**config.mk**
```make
export PLATFORM = asap7
export DESIGN_NAME = julia_pixel_sequencer_flat
export DESIGN_NICKNAME = d
export VERILOG_FILES = /design/src/rtl/julia_pkg.sv /design/src/rtl/julia_pixel_sequencer_if.sv /design/src/rtl/z_calculator.sv /design/src/rtl/julia_pixel_sequencer.sv /design/src/flat_wrapper.sv
export SDC_FILE = /design/constraint.sdc
export NUM_CORES = 2
export LEC_CHECK = 0
export ABC_CLOCK_PERIOD_IN_PS = 3510
export BUFFER_PORTS_ARGS = -buffer_cell BUFx2_ASAP7_75t_R
export CELL_PAD_IN_SITES_DETAIL_PLACEMENT = 0
export CELL_PAD_IN_SITES_GLOBAL_PLACEMENT = 1
export CORE_UTILIZATION = 51
export CORNER = TC
export CTS_CLUSTER_SIZE = 8
export DETAILED_ROUTE_END_ITERATION = 16
export GPL_TIMING_DRIVEN = 1
export PLACE_DENSITY = 0.88
export SYNTH_ARGS = -nofsm -noshare
export SYNTH_HDL_FRONTEND = slang
export SYNTH_HIERARCHICAL = 1
export SYNTH_MINIMUM_KEEP_SIZE = 0
export SYNTH_SLANG_ARGS = --single-unit
```
**constraint.sdc**
```tcl
# times in ps, capacitances in fF
create_clock -name clk -period 3510 [get_ports clk]
set_input_delay 702 -clock clk [delete_from_list [all_inputs] [get_ports clk]]
set_output_delay 702 -clock clk [all_outputs]
set_load 1 [all_outputs]
```
**src/rtl/julia_pkg.sv**
```systemverilog
// ---------------------------------------------------------------------------
// julia_pkg
// Shared constants and types for the Julia pixel sequencer slice.
//   WIDTH / FRACTIONAL / INTEGRAL : Q10.10 fixed-point word layout
//   TAG_W                         : opaque pixel tag width
//   ESCAPE_THRESH                 : |z|^2 escape threshold (4.0 in Q10.10)
//   seq_state_t                   : sequencer FSM states
// ---------------------------------------------------------------------------
package julia_pkg;
   localparam int FRACTIONAL = 10;
   localparam int INTEGRAL   = 10;
   localparam int WIDTH      = FRACTIONAL + INTEGRAL;
   localparam int TAG_W      = 16;

   localparam logic signed [WIDTH-1:0] ESCAPE_THRESH = WIDTH'(4 << FRACTIONAL);

   typedef enum logic [1:0] {
      IDLE = 2'd0,
      ITER = 2'd1,
      DONE = 2'd2
   } seq_state_t;
endpackage

```
**src/rtl/julia_pixel_sequencer_if.sv**
```systemverilog
// ---------------------------------------------------------------------------
// julia_pixel_sequencer_if
// Job and result handshake bundle for julia_pixel_sequencer.
//   Job side    : pixel_valid/pixel_ready, z0_real_in, z0_imag_in,
//                 c_real_in, c_imag_in, cfg_max_iter, pixel_tag_in
//   Result side : result_valid/result_ready, result_iter, result_escaped,
//                 result_tag
// Modports:
//   master : job source and result sink (coordinate generator / colour mapper)
//   slave  : the sequencer
// ---------------------------------------------------------------------------
interface julia_pixel_sequencer_if
   import julia_pkg::*;
#(
   parameter int WIDTH = julia_pkg::WIDTH,
   parameter int TAG_W = julia_pkg::TAG_W
);
   logic                    pixel_valid;
   logic                    pixel_ready;
   logic signed [WIDTH-1:0] z0_real_in;
   logic signed [WIDTH-1:0] z0_imag_in;
   logic signed [WIDTH-1:0] c_real_in;
   logic signed [WIDTH-1:0] c_imag_in;
   logic [7:0]              cfg_max_iter;
   logic [TAG_W-1:0]        pixel_tag_in;

   logic                    result_valid;
   logic                    result_ready;
   logic [7:0]              result_iter;
   logic                    result_escaped;
   logic [TAG_W-1:0]        result_tag;

   modport master (
      output pixel_valid, z0_real_in, z0_imag_in, c_real_in, c_imag_in,
             cfg_max_iter, pixel_tag_in, result_ready,
      input  pixel_ready, result_valid, result_iter, result_escaped, result_tag
   );

   modport slave (
      input  pixel_valid, z0_real_in, z0_imag_in, c_real_in, c_imag_in,
             cfg_max_iter, pixel_tag_in, result_ready,
      output pixel_ready, result_valid, result_iter, result_escaped, result_tag
   );
endinterface

```
**src/rtl/z_calculator.sv**
```systemverilog
// ---------------------------------------------------------------------------
// z_calculator
// Combinational Julia datapath: z_out = z^2 + c, plus |z_out|^2.
// All values signed fixed point with FRACTIONAL fraction bits; products are
// formed at double width, arithmetic-shifted back and truncated to WIDTH,
// so out-of-range results wrap.
//   z_real_in/z_imag_in   : current z
//   c_real_in/c_imag_in   : constant c
//   iteration_in          : pass-through counter input
//   z_real_out/z_imag_out : next z
//   size_squared_out      : |z_out|^2 (may wrap negative on overflow)
//   iteration_out         : iteration_in + 1
// ---------------------------------------------------------------------------
module z_calculator
   import julia_pkg::*;
#(
   parameter int WIDTH      = julia_pkg::WIDTH,
   parameter int FRACTIONAL = julia_pkg::FRACTIONAL
) (
   input  logic signed [WIDTH-1:0] z_real_in,
   input  logic signed [WIDTH-1:0] z_imag_in,
   input  logic signed [WIDTH-1:0] c_real_in,
   input  logic signed [WIDTH-1:0] c_imag_in,
   input  logic [7:0]              iteration_in,
   output logic signed [WIDTH-1:0] z_real_out,
   output logic signed [WIDTH-1:0] z_imag_out,
   output logic signed [WIDTH-1:0] size_squared_out,
   output logic [7:0]              iteration_out
);
   localparam int W2 = 2 * WIDTH;

   logic signed [W2-1:0] zr_x, zi_x, nr_x, ni_x;
   logic signed [W2-1:0] rr, ii, ri, nrr, nii;
   logic signed [W2-1:0] re_full, im_full, sz_full;

   assign zr_x = W2'(z_real_in);
   assign zi_x = W2'(z_imag_in);

   assign rr = zr_x * zr_x;
   assign ii = zi_x * zi_x;
   assign ri = zr_x * zi_x;

   assign re_full = (rr - ii) >>> FRACTIONAL;
   assign im_full = (ri <<< 1) >>> FRACTIONAL;

   assign z_real_out = re_full[WIDTH-1:0] + c_real_in;
   assign z_imag_out = im_full[WIDTH-1:0] + c_imag_in;

   assign nr_x    = W2'(z_real_out);
   assign ni_x    = W2'(z_imag_out);
   assign nrr     = nr_x * nr_x;
   assign nii     = ni_x * ni_x;
   assign sz_full = (nrr + nii) >>> FRACTIONAL;

   assign size_squared_out = sz_full[WIDTH-1:0];
   assign iteration_out    = iteration_in + 8'd1;
endmodule

```
**src/rtl/julia_pixel_sequencer.sv**
```systemverilog
// ---------------------------------------------------------------------------
// julia_pixel_sequencer
// Per-pixel iteration controller around z_calculator. Accepts one job,
// iterates z <- z^2 + c once per clock until |z|^2 exceeds 4.0 (or wraps
// negative) or the budget is spent, then presents the iteration count.
//   clk, rst : clock, synchronous active-high reset
//   bus      : julia_pixel_sequencer_if.slave (job in, result out)
//   abort    : only with JULIA_ABORT_EN defined; drops the job in ITER/DONE
// Optional feature macro: JULIA_ABORT_EN
// ---------------------------------------------------------------------------
module julia_pixel_sequencer
   import julia_pkg::*;
#(
   parameter int WIDTH      = julia_pkg::WIDTH,
   parameter int FRACTIONAL = julia_pkg::FRACTIONAL,
   parameter int TAG_W      = julia_pkg::TAG_W
) (
   input  logic clk,
   input  logic rst,
`ifdef JULIA_ABORT_EN
   input  logic abort,
`endif
   julia_pixel_sequencer_if.slave bus
);
   seq_state_t              state_q;
   logic signed [WIDTH-1:0] z_re_q, z_im_q, c_re_q, c_im_q;
   logic [7:0]              budget_q;
   logic [7:0]              iter_q;
   logic                    pixel_ready_q;
   logic                    result_valid_q;
   logic [7:0]              result_iter_q;
   logic                    result_escaped_q;
   logic [TAG_W-1:0]        result_tag_q;

   logic signed [WIDTH-1:0] z_re_d, z_im_d, size_sq_d;
   logic [7:0]              dp_iter_unused;
   logic [7:0]              iter_inc;
   logic                    escape;

   z_calculator #(
      .WIDTH      (WIDTH),
      .FRACTIONAL (FRACTIONAL)
   ) u_zcalc (
      .z_real_in        (z_re_q),
      .z_imag_in        (z_im_q),
      .c_real_in        (c_re_q),
      .c_imag_in        (c_im_q),
      .iteration_in     (iter_q),
      .z_real_out       (z_re_d),
      .z_imag_out       (z_im_d),
      .size_squared_out (size_sq_d),
      .iteration_out    (dp_iter_unused)
   );

   assign iter_inc = iter_q + 8'd1;
   // A negative |z|^2 can only come from wrap-around, so it counts as escape.
   assign escape   = (size_sq_d > ESCAPE_THRESH) || size_sq_d[WIDTH-1];

   always_ff @(posedge clk) begin
      if (rst) begin
         state_q          <= IDLE;
         z_re_q           <= '0;
         z_im_q           <= '0;
         c_re_q           <= '0;
         c_im_q           <= '0;
         budget_q         <= '0;
         iter_q           <= '0;
         pixel_ready_q    <= 1'b1;
         result_valid_q   <= 1'b0;
         result_iter_q    <= '0;
         result_escaped_q <= 1'b0;
         result_tag_q     <= '0;
      end else begin
         case (state_q)
            IDLE: begin
               if (bus.pixel_valid) begin
                  z_re_q        <= bus.z0_real_in;
                  z_im_q        <= bus.z0_imag_in;
                  c_re_q        <= bus.c_real_in;
                  c_im_q        <= bus.c_imag_in;
                  // A zero budget still runs one iteration.
                  budget_q      <= (bus.cfg_max_iter == 8'd0) ? 8'd1 : bus.cfg_max_iter;
                  result_tag_q  <= bus.pixel_tag_in;
                  iter_q        <= '0;
                  pixel_ready_q <= 1'b0;
                  state_q       <= ITER;
               end
            end
            ITER: begin
`ifdef JULIA_ABORT_EN
               if (abort) begin
                  pixel_ready_q <= 1'b1;
                  state_q       <= IDLE;
               end else
`endif
               begin
                  z_re_q <= z_re_d;
                  z_im_q <= z_im_d;
                  iter_q <= iter_inc;
                  if (escape) begin
                     result_valid_q   <= 1'b1;
                     result_escaped_q <= 1'b1;
                     result_iter_q    <= iter_inc;
                     state_q          <= DONE;
                  end else if (iter_inc == budget_q) begin
                     result_valid_q   <= 1'b1;
                     result_escaped_q <= 1'b0;
                     result_iter_q    <= budget_q;
                     state_q          <= DONE;
                  end
               end
            end
            DONE: begin
`ifdef JULIA_ABORT_EN
               if (abort) begin
                  result_valid_q <= 1'b0;
                  pixel_ready_q  <= 1'b1;
                  state_q        <= IDLE;
               end else
`endif
               if (bus.result_ready) begin
                  result_valid_q <= 1'b0;
                  pixel_ready_q  <= 1'b1;
                  state_q        <= IDLE;
               end
            end
            default: begin
               result_valid_q <= 1'b0;
               pixel_ready_q  <= 1'b1;
               state_q        <= IDLE;
            end
         endcase
      end
   end

   assign bus.pixel_ready    = pixel_ready_q;
   assign bus.result_valid   = result_valid_q;
   assign bus.result_iter    = result_iter_q;
   assign bus.result_escaped = result_escaped_q;
   assign bus.result_tag     = result_tag_q;
endmodule

```
**src/flat_wrapper.sv**
```systemverilog
// flat-port wrapper written by rule: the top's interface ports become plain ports
module julia_pixel_sequencer_flat import julia_pkg::*;
#(
   parameter int WIDTH      = julia_pkg::WIDTH,
   parameter int FRACTIONAL = julia_pkg::FRACTIONAL,
   parameter int TAG_W      = julia_pkg::TAG_W
)
  (clk, rst, bus_pixel_valid, bus_z0_real_in, bus_z0_imag_in, bus_c_real_in, bus_c_imag_in, bus_cfg_max_iter, bus_pixel_tag_in, bus_result_ready, bus_pixel_ready, bus_result_valid, bus_result_iter, bus_result_escaped, bus_result_tag);
  julia_pixel_sequencer_if #(.WIDTH(WIDTH), .TAG_W(TAG_W)) bus_i ();
  input  logic clk;
  input  logic rst;
  input wire logic [$bits(bus_i.pixel_valid)-1:0] bus_pixel_valid;
  input wire logic [$bits(bus_i.z0_real_in)-1:0] bus_z0_real_in;
  input wire logic [$bits(bus_i.z0_imag_in)-1:0] bus_z0_imag_in;
  input wire logic [$bits(bus_i.c_real_in)-1:0] bus_c_real_in;
  input wire logic [$bits(bus_i.c_imag_in)-1:0] bus_c_imag_in;
  input wire logic [$bits(bus_i.cfg_max_iter)-1:0] bus_cfg_max_iter;
  input wire logic [$bits(bus_i.pixel_tag_in)-1:0] bus_pixel_tag_in;
  input wire logic [$bits(bus_i.result_ready)-1:0] bus_result_ready;
  output wire logic [$bits(bus_i.pixel_ready)-1:0] bus_pixel_ready;
  output wire logic [$bits(bus_i.result_valid)-1:0] bus_result_valid;
  output wire logic [$bits(bus_i.result_iter)-1:0] bus_result_iter;
  output wire logic [$bits(bus_i.result_escaped)-1:0] bus_result_escaped;
  output wire logic [$bits(bus_i.result_tag)-1:0] bus_result_tag;
  assign bus_i.pixel_valid = bus_pixel_valid;
  assign bus_i.z0_real_in = bus_z0_real_in;
  assign bus_i.z0_imag_in = bus_z0_imag_in;
  assign bus_i.c_real_in = bus_c_real_in;
  assign bus_i.c_imag_in = bus_c_imag_in;
  assign bus_i.cfg_max_iter = bus_cfg_max_iter;
  assign bus_i.pixel_tag_in = bus_pixel_tag_in;
  assign bus_i.result_ready = bus_result_ready;
  assign bus_pixel_ready = bus_i.pixel_ready;
  assign bus_result_valid = bus_i.result_valid;
  assign bus_result_iter = bus_i.result_iter;
  assign bus_result_escaped = bus_i.result_escaped;
  assign bus_result_tag = bus_i.result_tag;
  julia_pixel_sequencer #(.WIDTH(WIDTH), .FRACTIONAL(FRACTIONAL), .TAG_W(TAG_W)) u_core (.clk(clk), .rst(rst), .bus(bus_i));
endmodule
```
======== Yosys cells after proc, flatten, opt, wreduce, memory -nomap -nowiden ========
Cells that the tools add are included.
cells by class
  add/subtract/negate cells ............... 5
  $mul .................................... 5
  order comparisons ....................... 1
  equality and inequality tests ........... 6
  mux-type cells .......................... 23
  bitwise operators ....................... 2
  reduce and logical (&&, ||, !) cells .... 11
operator list
  kind                    count
  $mul A20 B20 Y30        4
  $pmux W20 S2            2
  $add A20 B20 Y20        2
  $mux W20                2
  $mux W8                 4
  $add A30 B30 Y30        1
  $sub A30 B30 Y30        1
  $mul A20 B20 Y29        1
  $gt A20 B14 Y1 const B  1
  $pmux W8 S2             1
  $reduce_and A3 Y1       3
  $add A8 B1 Y8 const B   1
  $eq A8 B8 Y1            1
  $logic_not A8 Y1        1
  $mux W2                 4
  $mux W1                 7
  $pmux W1 S3             2
  $pmux W2 S3             1
  $reduce_and A2 Y1       3
  $ne A2 B2 Y1 const B    2
  $reduce_bool A2 Y1      2
  $ne A3 B1 Y1 const B    1
  $eq A2 B1 Y1 const B    1
  $eq A2 B2 Y1 const B    1
  3 further kinds         4
word-level totals
  flip-flop bits (word level) ............. 125
  bits of input ports ..................... 108
  output and inout bits ................... 27
  logic and storage cells ................. 65

======== Depth between registers and ports, before layout ========
  depth in word-level cells ............... 9
  depth in mapped cells ................... 83
  depth with buffers taken out ............ 74

======== Hierarchy ========
The synthesis kept the hierarchy.
by module, submodules not included
  module                 instances  cells each  area each (sq um)  sequential area each (sq um)
  z_calculator           1          7,134       786.576            0.000
  julia_pixel_sequencer  1          715         87.188             36.450

======== Least setup slack after synthesis ========
No wires, ideal clock.
  kind .................................... flip-flop to flip-flop
  from .................................... register u_core.z_re_q[2]
  to ...................................... register u_core.result_iter_q[4], in the netlist u_core/bus.result_iter[4]
  library setup time ...................... 20.1 ps
  data arrival time ....................... 2,611.5 ps
  data required time ...................... 3,489.9 ps
  slack ................................... 878.4 ps
  stages on the path, launching flop included .. 82
  path buffers ............................ 10
  period minus slack after synthesis ...... 2,631.6 ps
  cells stage by stage .................... DFFHQNx1 INVx1 BUFx6f BUFx2 BUFx2 BUFx2 BUFx2 BUFx2 AND2x2 FAx1 INVx1 FAx1 INVx1 FAx1 INVx1 FAx1 INVx1 FAx1 [... 46 more ...] XNOR2x2 XNOR2x2 XNOR2x1 XNOR2x1 XOR2x2 XNOR2x1 XNOR2x1 XNOR2x1 XNOR2x1 OR4x1 OR4x1 AO21x1 BUFx2 NAND2x1 OA21x2 BUFx6f OR2x2 OA211x2
between the ends
  word-level cells in the longest chain between the ends .. 9
  elaborated cells on any way between the ends .. 13
  classes of those cells .................. add/sub: 4; mul: 4; order compare: 1; mux: 1; reduce/logical: 3
ends and longest elaborated chain
  element                         RTL line                      RTL
  start: declaration              julia_pixel_sequencer.sv:26   logic signed [WIDTH-1:0] z_re_q, z_im_q, c_re_q, c_im_q;
  start signal: assignment        julia_pixel_sequencer.sv:77   z_re_q <= bus.z0_real_in;
  start signal: assignment        julia_pixel_sequencer.sv:97   z_re_q <= z_re_d;
  $mul A20 B20 Y30 *              z_calculator.sv:39            assign rr = zr_x * zr_x;
  $sub A30 B30 Y30 *              z_calculator.sv:43            assign re_full = (rr - ii) >>> FRACTIONAL;
  $add A20 B20 Y20 *              z_calculator.sv:46            assign z_real_out = re_full[WIDTH-1:0] + c_real_in;
  named net u_core.z_re_d[19]     julia_pixel_sequencer.sv:35   logic signed [WIDTH-1:0] z_re_d, z_im_d, size_sq_d;
  $mul A20 B20 Y30 *              z_calculator.sv:51            assign nrr = nr_x * nr_x;
  $add A30 B30 Y30 *              z_calculator.sv:53            assign sz_full = (nrr + nii) >>> FRACTIONAL;
  named net u_core.size_sq_d[19]  julia_pixel_sequencer.sv:35
  $gt A20 B14 Y1                  julia_pixel_sequencer.sv:57   assign escape = (size_sq_d > ESCAPE_THRESH) || size_sq_d[WIDTH-1];
  $logic_or A1 B1 Y1 *            julia_pixel_sequencer.sv:57
  $reduce_bool A2 Y1 (no line)    --
  $reduce_and A2 Y1 (no line)     --
  end signal: assignment          julia_pixel_sequencer.sv:103  result_iter_q <= iter_inc;
  end signal: assignment          julia_pixel_sequencer.sv:108  result_iter_q <= budget_q;
  end: declaration                julia_pixel_sequencer.sv:31   logic [7:0] result_iter_q;
The timed path passes the listed nets; every way through them passes the cells marked *.
A chain may end at the register's enable or synchronous reset.

======== Worst setup path in the final report ========
  from .................................... register u_core.z_re_q[2]
  to ...................................... register u_core.result_iter_q[7], in the netlist u_core/bus.result_iter[7]
Same word-level chain as after synthesis.

==> flow_summary.json <==
{
  "cp_data_required_time_ps": 3583,
  "worst_pin_slew_ps": 294.9,
  "via_count": 59972,
  "period_needed_ps": 2821,
  "rr_worst_depth": 72,
  "cp-startpoint": "u_core/z_re_q[2]$_SDFFE_PP0P_",
  "crit_path_end_kind": "flip-flop",
  "fill_cells": 8814,
  "drt_iter0_markers": 1576,
  "drive_gt1_frac": 0.3981,
  "grt_pass1_wl_um": 31390,
  "routed_via_density": 7.404,
  "row_count": 152,
  "reg2reg_slack_ps": 689,
  "period_share": 0.8036,
  "route.detailed.wl_per_inst_um": 2.528,
  "crit_type": "flip-flop to flip-flop",
  "seqCellArea_um2": 36.46,
  "yosys_warnings": 34,
  "synthCells": 7834,
  "setup_violations": 0,
  "place_congestion": 0.6173,
  "grt_max_degree": 81,
  "ctsRootBufferMaster": "BUFx8",
  "cp_common_cell": "FAx1",
  "rsz0062_at_grt": "false",
  "path_clk_slew_ps": 14,
  "worst_clock_skew_ps": 22.38,
  "antenna_cells": 0,
  "die_area_um2": 1879,
  "drc": 0,
  "avgSynthCellArea_um2": 0.1113,
  "cpMaxStageDelayCell": "XNOR2x2",
  "cts_tree": "done",
  "critPathArrivalTime_ps": 2894,
  "insertion_delay_ps": 95,
  "hold_violations": 0,
  "firstDrtPassIters": 6,
  "cts_setup_buffers": 0,
  "htreeDepth": 4,
  "cts_hold_buf": 0,
  "clk_path_buf_depth": 2,
  "antenna_left": 0,
  "cts_sinks": 125,
  "tns_ps": 0,
  "drt_wl_total_um": 20480,
  "reg2reg_to": "u_core/bus.result_iter[7]$_SDFFE_PP0P_",
  "cp-start-kind": "flip-flop",
  "hpwl_um": 16600,
  "cp-endpoint": "u_core/bus.result_iter[7]$_SDFFE_PP0P_",
  "synth_area_um2": 872.0,
  "crit_fanout": 46,
  "first_global_vias": 57143,
  "port_buffers": 134,
  "slew_viol_final": 0,
  "multi_input_area_um2": 719.5,
  "slew_headroom": 0.07857,
  "syn-num-nets": 9075,
  "critical_path.max_stage_delay_ps": 90,
  "die_h_um": 43.35,
  "die_x_um": 43.35,
  "coreArea_um2": 1695,
  "hold_class": "flip-flop to flip-flop",
  "grt_usage": 0.1313,
  "grt-ovfl-total": 0,
  "layout.nets": 8947,
  "post_cts_resized": 0,
  "worstReg2RegStart": "u_core/z_re_q[2]$_SDFFE_PP0P_",
  "cap_violations": 0,
  "outcome": "finished clean",
  "area_delta_synth_final_pct": 1.149,
  "cts_made_buffers": 17,
  "start_util": 0.5144,
  "fmax_ghz": 0.3545,
  "io_pins": 135
}
-- worst min-delay path by stage --
stage / start / to / slack, ps / cells past startpoint
after floorplan: u_core/bus.pixel_ready$_SDFFE_PP1P_ / u_core/bus.pixel_ready$_SDFFE_PP1P_ / 67 / 2
after global placement: u_core/bus.pixel_ready$_SDFFE_PP1P_ / u_core/bus.pixel_ready$_SDFFE_PP1P_ / 69 / 2
after detailed placement: u_core/bus.pixel_ready$_SDFFE_PP1P_ / u_core/bus.pixel_ready$_SDFFE_PP1P_ / 70 / 2
after CTS: u_core/bus.pixel_ready$_SDFFE_PP1P_ / u_core/bus.pixel_ready$_SDFFE_PP1P_ / 70 / 2
after global routing: u_core/bus.pixel_ready$_SDFFE_PP1P_ / u_core/bus.pixel_ready$_SDFFE_PP1P_ / 73 / 2
final: u_core/bus.result_escaped$_SDFFE_PP0P_ / u_core/bus.result_escaped$_SDFFE_PP0P_ / 72 / 2
-- flip-flops by register name, indices dropped and copies added, names as in the netlist --
register and count:
u_core/state_q 2, u_core/bus.result_iter 8, u_core/budget_q 8, u_core/bus.result_valid 1, u_core/z_re_q 20, u_core/c_re_q 20, u_core/c_im_q 20, u_core/iter_q 8
u_core/bus.result_escaped 1, u_core/z_im_q 20, u_core/bus.result_tag 16, u_core/bus.pixel_ready 1
-- routing by layer --
metal / vias to the layer above / GRT usage / wire (um)
M4: 343 / 0.02651 / 2446
M7: - / 0 / 3
M5: 8 / 0.02489 / 559
M3: 4007 / 0.2936 / 11060
M1: 20457 / - / -
M2: 35155 / 0.2882 / 6402
M6: 2 / 0.0006190 / 12
-- metrics by stage --
stage	setup slack, ps	cell area [um2]	cells	hold slack (ps)	util
3_5_place_dp	727.8	872.9	8068	69.67	0.5149
5_1_grt	592.0	882.0	8100	73.19	0.5203
6_report	689.5	882.0	8100	71.94	0.5203
2_1_floorplan	878.4	872.0	7834	67.28	-
4_1_cts	715.5	882.0	8100	70.45	0.5203
3_3_place_gp	758.6	872.9	8068	69.27	0.5149
-- cell type report --
type,instances,share of cell area
Multi-Input combinational cell,5302,0.8157
Tap cell,381,0.01260
Timing Repair Buffer,193,0.01712
Clock inverter,12,0.002810
Clock buffer,20,0.007505
Sequential cell,125,0.04134
Inverter,2067,0.1029
-- worst max-delay path, delay by kind of cell (launching register included) --
kind	cells	cell delay [ps]
fa+ha+maj	18	941
xor+xnor	18	619
compound gates	13	422
simple gates	11	384
buf+inv	12	316
flops	1	58
-- placed cells by master, fill, tap and decap left out, types with 7 or more instances in the layout --
cell type	n
BUFx2	134
INVx1	2046
AO22x1	11
OR3x1	72
DFFHQNx1	124
AND2x2	918
AOI211x1	13
AOI21x1	42
AO221x1	17
XOR2x2	291
MAJx2	336
NOR2x1	138
NAND2x1	495
OAI22x1	7
XNOR2x2	861
OAI21x1	36
OR2x2	88
NOR3x1	9
AO211x2	18
BUFx16f	16
NAND3x1	7
OA31x2	14
OR4x1	37
AO32x1	45
FAx1	1133
XNOR2x1	13
OA22x2	8
AND3x1	157
AO31x2	8
AO21x1	196
BUFx3	56
OA21x2	91
AOI22x1	10
OA211x2	177
AND4x1	27
INVx2	18
Power is left out: the tool's default activity adds up to more than one toggle a clock period on the data nets, which glitch-free logic cannot reach.
